$ cat config.mk
export PLATFORM = asap7
export DESIGN_NAME = mem_port_arbiter_flat
export DESIGN_NICKNAME = d
export VERILOG_FILES = /design/src/rtl/mem_port_arbiter_if.sv /design/src/rtl/mem_port_arbiter.sv /design/src/flat_wrapper.sv
export SDC_FILE = /design/constraint.sdc
export NUM_CORES = 1
export LEC_CHECK = 0
export BUFFER_PORTS_ARGS = -buffer_cell BUFx2_ASAP7_75t_R
export CAP_MARGIN = 10
export CORE_MARGIN = 2
export CORE_UTILIZATION = 40
export CORNER = WC
export DETAILED_ROUTE_END_ITERATION = 16
export PLACE_DENSITY = 0.79
export SYNTH_ARGS = -nofsm -noshare
export SYNTH_HDL_FRONTEND = slang
export SYNTH_SLANG_ARGS = --single-unit
$ cat constraint.sdc
# times in ps, capacitances in fF
create_clock -name clk -period 1060 [get_ports clk]
set_input_delay 106 -clock clk [delete_from_list [all_inputs] [get_ports clk]]
set_output_delay 106 -clock clk [all_outputs]
set_load 1 [all_outputs]
$ cat src/rtl/mem_port_arbiter_if.sv
// mem_port_arbiter_if
//   One requester's word-access channel into the memory arbiter.
//   Each transaction is a single-word read or write using a req/ack handshake.
//   The requester holds req, we, addr and wdata steady until it sees ack.
//   Ports (signals):
//     req    requester -> arbiter  request, held until ack is seen
//     we     requester -> arbiter  1 = write, 0 = read
//     addr   requester -> arbiter  word address (AW bits)
//     wdata  requester -> arbiter  write data (DW bits)
//     ack    arbiter -> requester  one-cycle completion pulse
//     rdata  arbiter -> requester  read data, valid while ack = 1
//   Modports: master = requester side, slave = arbiter side.
interface mem_port_arbiter_if #(
  parameter int AW = 32,
  parameter int DW = 32
);
  logic          req;
  logic          we;
  logic [AW-1:0] addr;
  logic [DW-1:0] wdata;
  logic          ack;
  logic [DW-1:0] rdata;

  modport master (output req, output we, output addr, output wdata,
                  input  ack, input  rdata);
  modport slave  (input  req, input  we, input  addr, input  wdata,
                  output ack, output rdata);
endinterface

$ cat src/rtl/mem_port_arbiter.sv
// mem_port_arbiter
//   Shares one single-ported memory between two requesters.
//   p0 is the multi-cycle core and p1 is the debug/DMA loader.
//   Ties are broken round-robin, and transactions are served strictly one
//   at a time, so no request is ever reordered.
//   Ports:
//     clk        clock, rising edge
//     rst        asynchronous active-high reset
//     p0, p1     requester channels (mem_port_arbiter_if.slave)
//     mem_en     one-cycle access strobe per transaction
//     mem_wen    write enable, only ever high together with mem_en
//     mem_addr   memory word address; holds its last value between accesses
//     mem_wdata  memory write data; holds its last value between accesses
//     mem_rdata  memory read data, valid RD_LAT cycles after mem_en
//     busy       high whenever the arbiter is not idle
//   Parameters: AW address width, DW data width, RD_LAT read latency (1..7).
module mem_port_arbiter #(
  parameter int AW     = 32,
  parameter int DW     = 32,
  parameter int RD_LAT = 1
) (
  input  logic              clk,
  input  logic              rst,
  mem_port_arbiter_if.slave p0,
  mem_port_arbiter_if.slave p1,
  output logic              mem_en,
  output logic              mem_wen,
  output logic [AW-1:0]     mem_addr,
  output logic [DW-1:0]     mem_wdata,
  input  logic [DW-1:0]     mem_rdata,
  output logic              busy
);

  localparam logic [1:0] IDLE   = 2'd0;
  localparam logic [1:0] ACCESS = 2'd1;
  localparam logic [1:0] WAIT   = 2'd2;
  localparam logic [1:0] RESP   = 2'd3;

  localparam logic [2:0] CNT_INIT = 3'(RD_LAT - 1);

  logic [1:0]    state;
  logic          owner;
  logic          last_owner;
  logic          lat_we;
  logic [2:0]    cnt;
  logic [1:0]    ack;
  logic [DW-1:0] rdata0;
  logic [DW-1:0] rdata1;

  logic          grant;
  logic          sel_we;
  logic [AW-1:0] sel_addr;
  logic [DW-1:0] sel_wdata;

  // On a tie the port that did not own the previous transaction wins.
  always_comb begin
    grant     = (p0.req && p1.req) ? ~last_owner : p1.req;
    sel_we    = grant ? p1.we    : p0.we;
    sel_addr  = grant ? p1.addr  : p0.addr;
    sel_wdata = grant ? p1.wdata : p0.wdata;
  end

  // mem_addr/mem_wdata are loaded once at grant time and double as the
  // transaction latches, so the memory sees only registered values.
  always_ff @(posedge clk or posedge rst) begin
    if (rst) begin
      state      <= IDLE;
      owner      <= 1'b0;
      last_owner <= 1'b1;
      lat_we     <= 1'b0;
      cnt        <= 3'd0;
      ack        <= 2'b00;
      mem_en     <= 1'b0;
      mem_wen    <= 1'b0;
      mem_addr   <= '0;
      mem_wdata  <= '0;
      rdata0     <= '0;
      rdata1     <= '0;
    end else begin
      ack     <= 2'b00;
      mem_en  <= 1'b0;
      mem_wen <= 1'b0;
      case (state)
        IDLE: begin
          if (p0.req || p1.req) begin
            owner     <= grant;
            lat_we    <= sel_we;
            mem_en    <= 1'b1;
            mem_wen   <= sel_we;
            mem_addr  <= sel_addr;
            mem_wdata <= sel_wdata;
            state     <= ACCESS;
          end
        end
        ACCESS: begin
          if (lat_we) begin
            ack[owner] <= 1'b1;
            state      <= RESP;
          end else begin
            cnt   <= CNT_INIT;
            state <= WAIT;
          end
        end
        WAIT: begin
          if (cnt == 3'd0) begin
            if (owner) rdata1 <= mem_rdata;
            else       rdata0 <= mem_rdata;
            ack[owner] <= 1'b1;
            state      <= RESP;
          end else begin
            cnt <= cnt - 3'd1;
          end
        end
        default: begin
          last_owner <= owner;
          state      <= IDLE;
        end
      endcase
    end
  end

  assign busy     = (state != IDLE);
  assign p0.ack   = ack[0];
  assign p1.ack   = ack[1];
  assign p0.rdata = rdata0;
  assign p1.rdata = rdata1;

endmodule
$ cat src/flat_wrapper.sv
// flat-port wrapper written by rule: the top's interface ports become plain ports
module mem_port_arbiter_flat 
#(
  parameter int AW     = 32,
  parameter int DW     = 32,
  parameter int RD_LAT = 1
)
  (clk, rst, mem_en, mem_wen, mem_addr, mem_wdata, mem_rdata, busy, p0_req, p0_we, p0_addr, p0_wdata, p0_ack, p0_rdata, p1_req, p1_we, p1_addr, p1_wdata, p1_ack, p1_rdata);
  mem_port_arbiter_if #(.AW(AW), .DW(DW)) p0_i ();
  mem_port_arbiter_if #(.AW(AW), .DW(DW)) p1_i ();
  input  logic clk;
  input  logic rst;
  output logic mem_en;
  output logic mem_wen;
  output logic [AW-1:0] mem_addr;
  output logic [DW-1:0] mem_wdata;
  input  logic [DW-1:0] mem_rdata;
  output logic busy;
  input wire logic [$bits(p0_i.req)-1:0] p0_req;
  input wire logic [$bits(p0_i.we)-1:0] p0_we;
  input wire logic [$bits(p0_i.addr)-1:0] p0_addr;
  input wire logic [$bits(p0_i.wdata)-1:0] p0_wdata;
  output wire logic [$bits(p0_i.ack)-1:0] p0_ack;
  output wire logic [$bits(p0_i.rdata)-1:0] p0_rdata;
  input wire logic [$bits(p1_i.req)-1:0] p1_req;
  input wire logic [$bits(p1_i.we)-1:0] p1_we;
  input wire logic [$bits(p1_i.addr)-1:0] p1_addr;
  input wire logic [$bits(p1_i.wdata)-1:0] p1_wdata;
  output wire logic [$bits(p1_i.ack)-1:0] p1_ack;
  output wire logic [$bits(p1_i.rdata)-1:0] p1_rdata;
  assign p0_i.req = p0_req;
  assign p0_i.we = p0_we;
  assign p0_i.addr = p0_addr;
  assign p0_i.wdata = p0_wdata;
  assign p0_ack = p0_i.ack;
  assign p0_rdata = p0_i.rdata;
  assign p1_i.req = p1_req;
  assign p1_i.we = p1_we;
  assign p1_i.addr = p1_addr;
  assign p1_i.wdata = p1_wdata;
  assign p1_ack = p1_i.ack;
  assign p1_rdata = p1_i.rdata;
  mem_port_arbiter #(.AW(AW), .DW(DW), .RD_LAT(RD_LAT)) u_core (.clk(clk), .rst(rst), .p0(p0_i), .p1(p1_i), .mem_en(mem_en), .mem_wen(mem_wen), .mem_addr(mem_addr), .mem_wdata(mem_wdata), .mem_rdata(mem_rdata), .busy(busy));
endmodule
# ---- Yosys cells after proc, flatten, opt, wreduce, memory -nomap -nowiden
# Index checks and enable logic that the tools add are counted.
dict set report word_totals {
  reg_bits 140
}
dict set report classes {
  order_cmp 2
  n_bitwise 2
  eq_ne 6
  reduce_logical 13
  add_sub_neg 1
  n_mux 20
}
# operator count
set ops {}
lappend ops {{2-to-1 mux 32 bit} 2}
lappend ops {{AND reduction 3 bit} 3}
lappend ops {{2-to-1 mux 1 bit} 8}
lappend ops {{2-to-1 mux 2 bit} 4}
lappend ops {{2-to-1 mux 3 bit} 2}
lappend ops {{one-hot mux 2 bit (3 select lines)} 1}
lappend ops {{one-hot mux 3 bit (2 select lines)} 1}
lappend ops {{inequality test 2 x 1 -> 1 bit (second input constant)} 2}
lappend ops {{inequality test 2 bit (second input constant)} 2}
lappend ops {{one-hot mux 2 bit (2 select lines)} 1}
lappend ops {{AND reduction 2 bit} 2}
lappend ops {{nonzero test 2 bit} 2}
lappend ops {{logical NOT 3 bit} 1}
lappend ops {{OR reduction 3 bit} 1}
lappend ops {{subtractor 3 x 1 -> 3 bit (second input constant)} 1}
lappend ops {{equality test 2 x 1 -> 1 bit (second input constant)} 1}
lappend ops {{equality test 2 bit (second input constant)} 1}
lappend ops {{logical AND 1 bit} 2}
lappend ops {{logical NOT 2 bit} 1}
lappend ops {{less-than comparator 1 x 2 -> 1 bit (second input constant)} 1}
lappend ops {{NOT 1 bit} 2}
lappend ops {{demux 1 bit (select 1 bit)} 1}
lappend ops {{greater-or-equal comparator 1 bit (second input constant)} 1}
lappend ops {{logical OR 1 bit} 1}

# ---- Logic depth before layout (Yosys ltp)
# Gate-level depths: netlist of run 1.
dict set report depth {
  depth_word 6
  depth_mapped 7
  ltp_nobuf 4
}

# ---- Worst setup path after synthesis of run 1
# OpenSTA, ideal clock, no wires.
dict set report synth_timing {
  path_kind {reg2reg}
  startpoint {register u_core.state[1]}
  endpoint {register u_core.rdata1[10], in the netlist u_core.p1.rdata[10]}
  t_arrival_ps 329.3
  path_stages_with_launch 7
  setup_time_ps 34.0
  required_ps 1026.0
  slack_ps 696.7
  period_less_slack_ps 363.3
  path_buffers 3
  path_cell_list {DFFASRHQNx1 BUFx3 OR4x1 BUFx3 BUFx6f NAND2x1 OA21x2}
}
dict set report synth_between {
  elab_chain_len 2
}
# element line_no
set synth_lines {}
lappend synth_lines {{from (decl)} mem_port_arbiter.sv:41} ;# logic [1:0] state;
lappend synth_lines {{from (signal assigned)} mem_port_arbiter.sv:67} ;# state <= IDLE;
lappend synth_lines {{from (signal assigned)} mem_port_arbiter.sv:92} ;# state <= ACCESS;
lappend synth_lines {{from (signal assigned)} mem_port_arbiter.sv:98} ;# state <= RESP;
lappend synth_lines {{equality test 2 bit} mem_port_arbiter.sv:83} ;# case (state)
lappend synth_lines {{AND reduction 3 bit (no line)} n/a}
lappend synth_lines {{to (signal assigned)} mem_port_arbiter.sv:106} ;# if (owner) rdata1 <= mem_rdata;
lappend synth_lines {{to (decl)} mem_port_arbiter.sv:48} ;# logic [DW-1:0] rdata1;
# No other way between the ends.
# A chain may end at the register's enable or synchronous reset.

# ---- Worst setup path after layout of run 1
dict set report layout_timing {
  startpoint {register u_core.last_owner}
  endpoint {register u_core.mem_wdata[19]}
}
dict set report layout_between {
  elab_chain_len 3
}
# element line_no
set layout_lines {}
lappend layout_lines {{from (decl)} mem_port_arbiter.sv:43} ;# logic last_owner;
lappend layout_lines {{from (signal assigned)} mem_port_arbiter.sv:115} ;# last_owner <= owner;
lappend layout_lines {{NOT 1 bit} mem_port_arbiter.sv:57} ;# grant = (p0.req && p1.req) ? ~last_owner : p1.req;
lappend layout_lines {{2-to-1 mux 1 bit} mem_port_arbiter.sv:57}
lappend layout_lines {{2-to-1 mux 32 bit} mem_port_arbiter.sv:60} ;# sel_wdata = grant ? p1.wdata : p0.wdata;
lappend layout_lines {{to (signal assigned)} mem_port_arbiter.sv:91} ;# mem_wdata <= sel_wdata;
lappend layout_lines {{to (decl)} mem_port_arbiter.sv:29} ;# output logic [DW-1:0] mem_wdata,
# No other way between the ends.

==> flow_metrics.env, run 1 <==
export IMPL_status="completed"
export IMPL_drt_iter0_drc=210
export IMPL_fill_cells=1242
export IMPL_grt_pass1_wl_um=4090
export IMPL_setup_violations=0
export IMPL_drive_gt1_share_pct=48.65
export IMPL_place_port_buffers=298
export IMPL_period_needed_ps=552.0
export IMPL_fin_crit_sh_pct=52.07
export IMPL_cp_end_kind="flip-flop"
export IMPL_drtAntennaViolNets=0
export IMPL_postPlaceCellArea_sq_um=127.2
export IMPL_synthToLayoutAreaGrowth_pct=32.37
export IMPL_cts_setup_buffers=0
export IMPL_m2_length_um=955
export IMPL_synth_xor_area_share_pct=0.1609
export IMPL_final_nets=1264
export IMPL_clockBufferDepth=2
export IMPL_wire_per_inst_um=2.237
export IMPL_r2r_cells=4
export IMPL_path_clk_slew_ps=25
export IMPL_vias=7783
export IMPL_path_class="flip-flop to flip-flop"
export IMPL_power_density_nw_per_um2=5203
export IMPL_final_common_cell="BUFx2"
export IMPL_cts_tree="built"
export IMPL_synthCells=681
export IMPL_finalHoldViolations=0
export IMPL_grt_pass1_vias=7099
export IMPL_arrival_ps=641
export IMPL_synth_area_per_cell_sq_um=0.1464
export IMPL_root_buffer="BUFx4"
export IMPL_clock_skew_ps=7.760
export IMPL_slew_headroom_pct=18.20
export IMPL_synth_simple_area_share_pct=12.90
export IMPL_routed_wl_um=2738
export IMPL_yosys_area_share_adder_pct=0
export IMPL_cts_sinks=140
export IMPL_drc_errors=0
export IMPL_fin_util_pct=54.55
export IMPL_fin_tns_setup_ps=0
export IMPL_ys_types=24
export IMPL_ys_ff_latch=140
export IMPL_coreArea_sq_um=241.8
export IMPL_die_w_um=19.79
export IMPL_hp_class="input port to flip-flop"
export IMPL_tightest_slew_ps=261.8
export IMPL_clock_latency_ps=123
export IMPL_cts_buffers=17
export IMPL_grt_usage_pct=8.282
export IMPL_maxCapViolCount=0
export IMPL_grt_max_degree=67
export IMPL_slew_violations=0
export IMPL_m4_length_um=521
export IMPL_yosys_warnings=1
export IMPL_gp_congestion=0.5466
export IMPL_wl_m3_um=1064
export IMPL_ctsResizeCount=0
export IMPL_grt_ovfl_total=0
export IMPL_post_route_cell_area_sq_um=131.9
export IMPL_final_cell_mix="BUFx2 (301), DFFASRHQNx1 (140), TIEHIx1 (140)"
export IMPL_dpl_hpwl_um=2091
export IMPL_via_per_inst=6.359
export IMPL_synthesis_area_sq_um=99.67
export IMPL_dieHeight_um=19.79
export IMPL_hold_path_depth=2
export IMPL_critPathRequiredTime_ps=1149
export IMPL_synth_comb_area_leader="compound AO/OA/AOI/OAI gates"
export IMPL_crit_path_start_kind="flip-flop"
export IMPL_first_pass_iters=4
export IMPL_start_util_pct=41.21
export IMPL_ir_drop_mv=1.724
export IMPL_io_pins=299
export IMPL_synth_compound_area_share_pct=23.05
export IMPL_rsz0062_at_grt="no"
export IMPL_die_area_sq_um=391.4
export IMPL_ys_seq_area_share_pct=53.25
export IMPL_n_antenna_cell=0
export IMPL_rows=57
export IMPL_whs_ps=16.92
export IMPL_hold_buffers=0
export IMPL_critPathMaxFanout=41
export IMPL_leakage_nw=1197
export IMPL_h_tree_depth=4
export IMPL_rrSetupSlack_ps=508
export IMPL_fmax_mhz=1812
## state kept, by name (all words and copies together), names as in the netlist
| name | count |
|---|---|
| u_core.mem_addr | 32 |
| u_core.mem_wdata | 32 |
| u_core.p0.rdata | 32 |
| u_core.p1.rdata | 32 |
| u_core.cnt | 3 |
| u_core.ack | 2 |
| u_core.state | 2 |
| u_core.last_owner | 1 |
| u_core.lat_we | 1 |
| u_core.mem_en | 1 |
| u_core.mem_wen | 1 |
| u_core.owner | 1 |
## per-layer routing
metal / GRT usage (%) / up-vias / share of wire (%)
M1: - / 2845 / -
M2: 18.60 / 4091 / 35
M3: 13.37 / 699 / 39
M4: 5.936 / 148 / 19
M5: 3.631 / 0 / 7.2
M6: 0 / 0 / 0
M7: 0 / - / 0
## logic make-up (layout without fill, tap and decap cells)
kind of cell	count (synthesis)	count (layout)
compound gates	206	206
xor+xnor	1	1
buf+inv	188	478
flops	140	140
other cells	1	140
simple gates	145	145
## worst paths after layout
check,startpoint,end
worst max-delay path,u_core.last_owner,u_core.mem_wdata[19]
worst max register to register,u_core.last_owner,u_core.mem_wdata[19]
max in group asynchronous,rst,u_core.last_owner
min in group asynchronous,rst,u_core.p0.rdata[16]
worst min register to register,u_core.cnt[2],u_core.cnt[1]
worst min-delay path,mem_rdata[7],u_core.p1.rdata[7]
## worst max-delay path: stages, from the launching register on
cell         delay (ps)
DFFASRHQNx1         113
OAI21x1             135
BUFx2               148
AND2x2               65
OA22x2               33
## synthesized netlist by cell type
cell / instances / share of area (%)
AND3x1: 2 / 0.18
OAI22x1: 1 / 0.15
BUFx4f: 1 / 0.12
TIEHIx1: 1 / 0.044
OA22x2: 64 / 9.4
INVx1: 140 / 6.1
OR3x1: 3 / 0.26
BUFx6f: 10 / 1.5
BUFx3: 13 / 1.1
AND2x4: 1 / 0.15
NAND2x1: 67 / 5.9
INVx2: 2 / 0.12
OR4x1: 3 / 0.31
OA21x2: 68 / 7.0
NAND3x1: 1 / 0.16
OA211x2: 2 / 0.23
AO32x1: 1 / 0.12
XOR2x2: 1 / 0.16
OAI21x1: 3 / 0.35
AO21x1: 67 / 5.9
BUFx2: 22 / 1.6
AND2x2: 65 / 5.7
NOR2x1: 3 / 0.26
DFFASRHQNx1: 140 / 53
## through the flow
step,power [mW],cells,worst slack [ps]
floorplan,0.4888,820,103.1
global placement,0.5752,1193,490.4
detailed placement,0.5791,1193,493.1
CTS,0.6913,1224,521.4
global route,0.7155,1224,489.9
finish,0.6864,1224,508.0
## power breakdown
part / switching [mW] / internal [mW]
combinational: 0.143 / 0.177
sequential: 0.0333 / 0.220
clock: 0.0513 / 0.0607
## cell type report
class	instances	area [sq um]	share of cell area, %
clock buffer	19	3.645	2.763
clock inverter	12	1.108	0.8399
inverter	142	6.299	4.774
multi-input combinational	352	36.00	27.28
sequential	140	53.07	40.23
tap	114	3.324	2.520
tie	140	6.124	4.641
timing repair buffer	305	22.37	16.95
Note: power is estimated with default switching activity, not from simulation.
==> inputs of run 2 (changes only) <==
PLACE_DENSITY = 0.81   (was 0.79)
clock period = 480 ps   (was 1060 ps; I/O delays follow)
==> flow_metrics.env, run 2 (synthesis gave the netlist of run 1 again) <==
export IMPL_status="completed"
export IMPL_multiInputGateArea_sq_um=36.00
export IMPL_dieHeight_um=19.79
export IMPL_cts_buffers=17
export IMPL_intPower_mw=1.092
export IMPL_leakage_nw=1409
export IMPL_arrival_ps=529
export IMPL_cts_sinks=140
export IMPL_place_port_buffers=298
export IMPL_regArea_sq_um=53.07
export IMPL_rows=57
export IMPL_coreArea_sq_um=241.8
export IMPL_drtAntennaViolNets=0
export IMPL_routed_wl_um=2992
export IMPL_drt_iter0_drc=249
export IMPL_critPathMaxFanout=59
export IMPL_cp_end_kind="flip-flop"
export IMPL_rsz0062_at_grt="no"
export IMPL_root_buffer="BUFx4"
export IMPL_switching_share_pct=33.37
export IMPL_final_cell_mix="BUFx2 (500), DFFASRHQNx1 (140), TIEHIx1 (140)"
export IMPL_grt_pass1_vias=8256
export IMPL_fin_tns_setup_ps=0
export IMPL_drive_gt1_share_pct=56.65
export IMPL_grt_ovfl_total=0
export IMPL_path_clk_slew_ps=25
export IMPL_grt_max_degree=66
export IMPL_die_area_sq_um=391.4
export IMPL_n_antenna_cell=0
export IMPL_combPwrFrac_pct=50.3
export IMPL_fin_crit_sh_pct=91.43
export IMPL_pwr_share_seq_pct=33.9
export IMPL_crit_path_start_kind="flip-flop"
export IMPL_tightest_slew_ps=235.7
export IMPL_finalWorstSetupSlack_ps=41.12
export IMPL_synthToLayoutAreaGrowth_pct=48.39
export IMPL_start_util_pct=41.21
export IMPL_die_w_um=19.79
export IMPL_clock_skew_ps=7.682
export IMPL_vias=8803
export IMPL_power_switching_mw=0.5477
export IMPL_dp_slack_ps=88.43
export IMPL_clock_latency_ps=123
export IMPL_slew_headroom_pct=26.36
export IMPL_final_common_cell="BUFx2"
export IMPL_gp_congestion=0.5458
export IMPL_finalPower_mw=1.641
export IMPL_wire_per_inst_um=2.094
export IMPL_final_nets=1468
export IMPL_grt_usage_pct=8.947
export IMPL_ir_drop_mv=5.131
export IMPL_io_pins=299
export IMPL_fill_cells=1105
export IMPL_finalHoldViolations=0
export IMPL_pwr_share_clk_pct=15.7
export IMPL_fmax_mhz=2279
export IMPL_hp_class="input port to flip-flop"
export IMPL_power_density_nw_per_um2=11100
export IMPL_post_route_cell_area_sq_um=147.9
export IMPL_h_tree_depth=4
export IMPL_setup_violations=0
export IMPL_period_needed_ps=438.9
export IMPL_critPathRequiredTime_ps=570
export IMPL_clockBufferDepth=2
export IMPL_first_pass_iters=6
export IMPL_cts_tree="built"
export IMPL_grt_pass1_wl_um=4471
export IMPL_maxCapViolCount=0
export IMPL_drc_errors=0
export IMPL_postPlaceCellArea_sq_um=128.3
export IMPL_path_class="flip-flop to flip-flop"
export IMPL_via_per_inst=6.160
export IMPL_slew_violations=0
export IMPL_dpl_hpwl_um=2092
## run 2: cell count changes in the layout (fill, tap and decap cells not counted)
cell | before | now
BUFx2 | 301 | 500
BUFx6f | 0 | 6
INVx3 | 5 | 2
BUFx3 | 3 | 1
CKINVDCx5p33 | 0 | 2
INVx6 | 2 | 4
BUFx5 | 2 | 3
INVx4 | 3 | 4
INVx5 | 4 | 3
## run 2: power by group through the flow
stage	clock network (mW)	logic, mW	registers [mW]
2_1_floorplan	0	0.525	0.552
3_3_place_gp	0	0.711	0.560
3_5_place_dp	0	0.720	0.560
4_1_cts	0.261	0.822	0.556
5_1_grt	0.269	0.870	0.564
6_report	0.258	0.826	0.557
## run 2: path summary, 6_finish.rpt
| kind | endpoint | slack (ps) | cells past startpoint | from |
|---|---|---|---|---|
| max | u_core.mem_wdata[19] | 41 | 6 | u_core.state[1] |
| min | u_core.p0.rdata[2] | 11 | 4 | mem_rdata[2] |
| max reg2reg | u_core.mem_wdata[19] | 41 | 6 | u_core.state[1] |
| min reg2reg | u_core.cnt[1] | 92 | 1 | u_core.cnt[2] |
| max in group asynchronous | u_core.p1.rdata[21] | 280 | 5 | rst |
| min in group asynchronous | u_core.p1.rdata[15] | 13 | 4 | rst |
## run 2: layout make-up
class,instances,area share [%]
well taps,114,2.248
multi-input cells,352,24.34
inverters,142,4.269
clock inverters,13,1.173
flip-flops and latches,140,35.88
tie cells,140,4.140
repair buffers,509,25.48
clock buffers,19,2.465
## run 2: critical path: stages, from the launching register on
cell and delay [ps]:
DFFASRHQNx1 118, AND2x4 47, OAI21x1 19, BUFx5 86, AO21x1 51, OA22x2 33, BUFx2 25
## run 2: per-stage QoR
stage	util (%)	std cells	hold slack (ps)
after detailed placement	53.05	1202	90.65
after global routing	61.16	1429	4.349
after global placement	53.05	1202	90.40
after floorplan	-	820	62.85
final	61.16	1429	10.95
after CTS	61.16	1429	6.580
## run 2: repair_timing
action                                 CTS  global route
setup buffers                            0             0
gates resized for setup                  0             0
hold buffers                           195             0
endpoints found under the hold margin  190             0
## run 2: layer usage
layer,wire [um],global-route usage (%),up-vias
M7,0,0,-
M5,177,3.334,2
M3,1297,16.59,773
M4,545,5.378,140
M2,971,18.99,4634
M6,0,0,0
M1,-,-,3254
==> inputs of run 3 (changes only) <==
CTS_BUF_LIST = BUFx4_ASAP7_75t_R   (was default)
==> flow_metrics.env, run 3 (synthesis gave the netlist of run 1 again) <==
export IMPL_path_buf_inv=2
export IMPL_wire_per_inst_um=2.082
export IMPL_coreArea_sq_um=241.8
export IMPL_setup_violations=0
export IMPL_grt_usage_pct=8.916
export IMPL_synthToLayoutAreaGrowth_pct=46.64
export IMPL_grt_pass1_vias=8231
export IMPL_ctsResizeCount=0
export IMPL_grt_m2_usage_pct=18.99
export IMPL_via_per_inst=6.162
export IMPL_place_port_buffers=298
export IMPL_start_util_pct=41.21
export IMPL_cpLargestDelayFamily="flip-flops"
export IMPL_grt_pass1_wl_um=4461
export IMPL_grt_ovfl_total=0
export IMPL_period_needed_ps=438.6
export IMPL_fin_cells=1429
export IMPL_clockBufferDepth=2
export IMPL_tightest_slew_ps=243.4
export IMPL_die_w_um=19.79
export IMPL_path_clk_slew_ps=39
export IMPL_multiInputGateArea_sq_um=36.00
export IMPL_rsz0062_at_grt="no"
export IMPL_io_pins=299
export IMPL_finalHoldViolations=0
export IMPL_final_nets=1468
export IMPL_path_class="flip-flop to flip-flop"
export IMPL_die_area_sq_um=391.4
export IMPL_cts_tree="built"
export IMPL_cts_sinks=140
export IMPL_whs_ps=14.77
export IMPL_grt_max_degree=66
export IMPL_vias=8805
export IMPL_critPathMaxFanout=59
export IMPL_slew_violations=0
export IMPL_slowest_stage="DFFASRHQNx1"
export IMPL_postPlaceCellArea_sq_um=128.3
export IMPL_post_route_cell_area_sq_um=146.2
export IMPL_status="completed"
export IMPL_gp_congestion=0.5458
export IMPL_regArea_sq_um=53.07
export IMPL_root_buffer="BUFx4"
export IMPL_fin_crit_sh_pct=91.38
export IMPL_fin_tns_setup_ps=0
export IMPL_dpl_hpwl_um=2092
export IMPL_fmax_mhz=2280
export IMPL_n_antenna_cell=0
export IMPL_busiest_layer="M2"
export IMPL_routed_wl_um=2975
export IMPL_arrival_ps=519
export IMPL_final_common_cell="BUFx2"
export IMPL_drtAntennaViolNets=0
export IMPL_first_pass_iters=4
export IMPL_ir_drop_mv=4.677
export IMPL_max_stage_delay_ps=123
export IMPL_gr_usage_m4_pct=5.507
export IMPL_critPathRequiredTime_ps=560
export IMPL_clock_latency_ps=111
export IMPL_fill_cells=1108
export IMPL_h_tree_depth=4
export IMPL_cp_end_kind="flip-flop"
export IMPL_hp_class="input port to async pin"
export IMPL_gr_usage_m3_pct=16.47
export IMPL_drive_gt1_share_pct=56.65
export IMPL_rows=57
export IMPL_dp_cells=1202
export IMPL_drt_iter0_drc=207
export IMPL_worstPathCellList="AND2x4, OAI21x1, BUFx5, AO21x1, OA22x2, BUFx2"
export IMPL_final_cell_mix="BUFx2 (499), DFFASRHQNx1 (140), TIEHIx1 (140)"
export IMPL_slew_headroom_pct=23.94
export IMPL_dieHeight_um=19.79
export IMPL_drc_errors=0
export IMPL_leakage_nw=1365
export IMPL_cts_buffers=17
export IMPL_crit_path_start_kind="flip-flop"
export IMPL_clock_skew_ps=9.568
export IMPL_maxCapViolCount=0
export IMPL_power_density_nw_per_um2=10660
[run 3: changes by cell type in the layout (fill, tap and decap cells not counted), sizes merged]
cell,delta
INV,+1
BUF,-1
[run 3: area by class of cell]
cell class	instances	share of cell area [%]
clock inverters	14	1.227
flip-flops and latches	140	36.31
inverters	142	4.320
tie cells	140	4.190
clock buffers	18	1.257
repair buffers	509	25.79
well taps	114	2.275
multi-input cells	352	24.63
[run 3: power breakdown]
group	internal (mW)	switching [mW]
Clock	0.0666	0.112
Combinational	0.470	0.354
Sequential	0.483	0.0705
Total	1.02	0.537
[run 3: final timing paths]
path                       depth (start not counted)  slack [ps]             from                   end
max reg2reg                                        6          41  u_core.state[1]  u_core.mem_wdata[19]
max                                                6          41  u_core.state[1]  u_core.mem_wdata[19]
min in group clk                                   4          17     mem_rdata[2]    u_core.p1.rdata[2]
min reg2reg                                        1          91    u_core.cnt[2]         u_core.cnt[1]
min                                                4          15              rst   u_core.p1.rdata[15]
max in group asynchronous                          5         271              rst   u_core.p0.rdata[31]
[run 3: metrics by stage]
step / power, mW / util [%] / setup slack (ps)
floorplan: 1.077 / - / 5.229
global placement: 1.271 / 53.05 / 90.97
detailed placement: 1.280 / 53.05 / 88.43
CTS: 1.558 / 60.43 / 56.09
global route: 1.621 / 60.43 / 31.11
finish: 1.558 / 60.43 / 41.38
[run 3: worst min-delay path, delay by kind of cell]
family                 cells  cell delay (ps)
buffers and inverters      4              135
[run 3: what timing repair did]
| action | CTS | global route |
|---|---|---|
| setup buffers | 0 | 0 |
| endpoints found under the hold margin | 190 | 0 |
| hold buffers | 195 | 0 |
[run 3: layer usage]
metal	part of all wire, %	wire [um]
M3	43	1282
M4	18	545
M7	0	0
M5	5.9	176
M2	33	971
M6	0	0
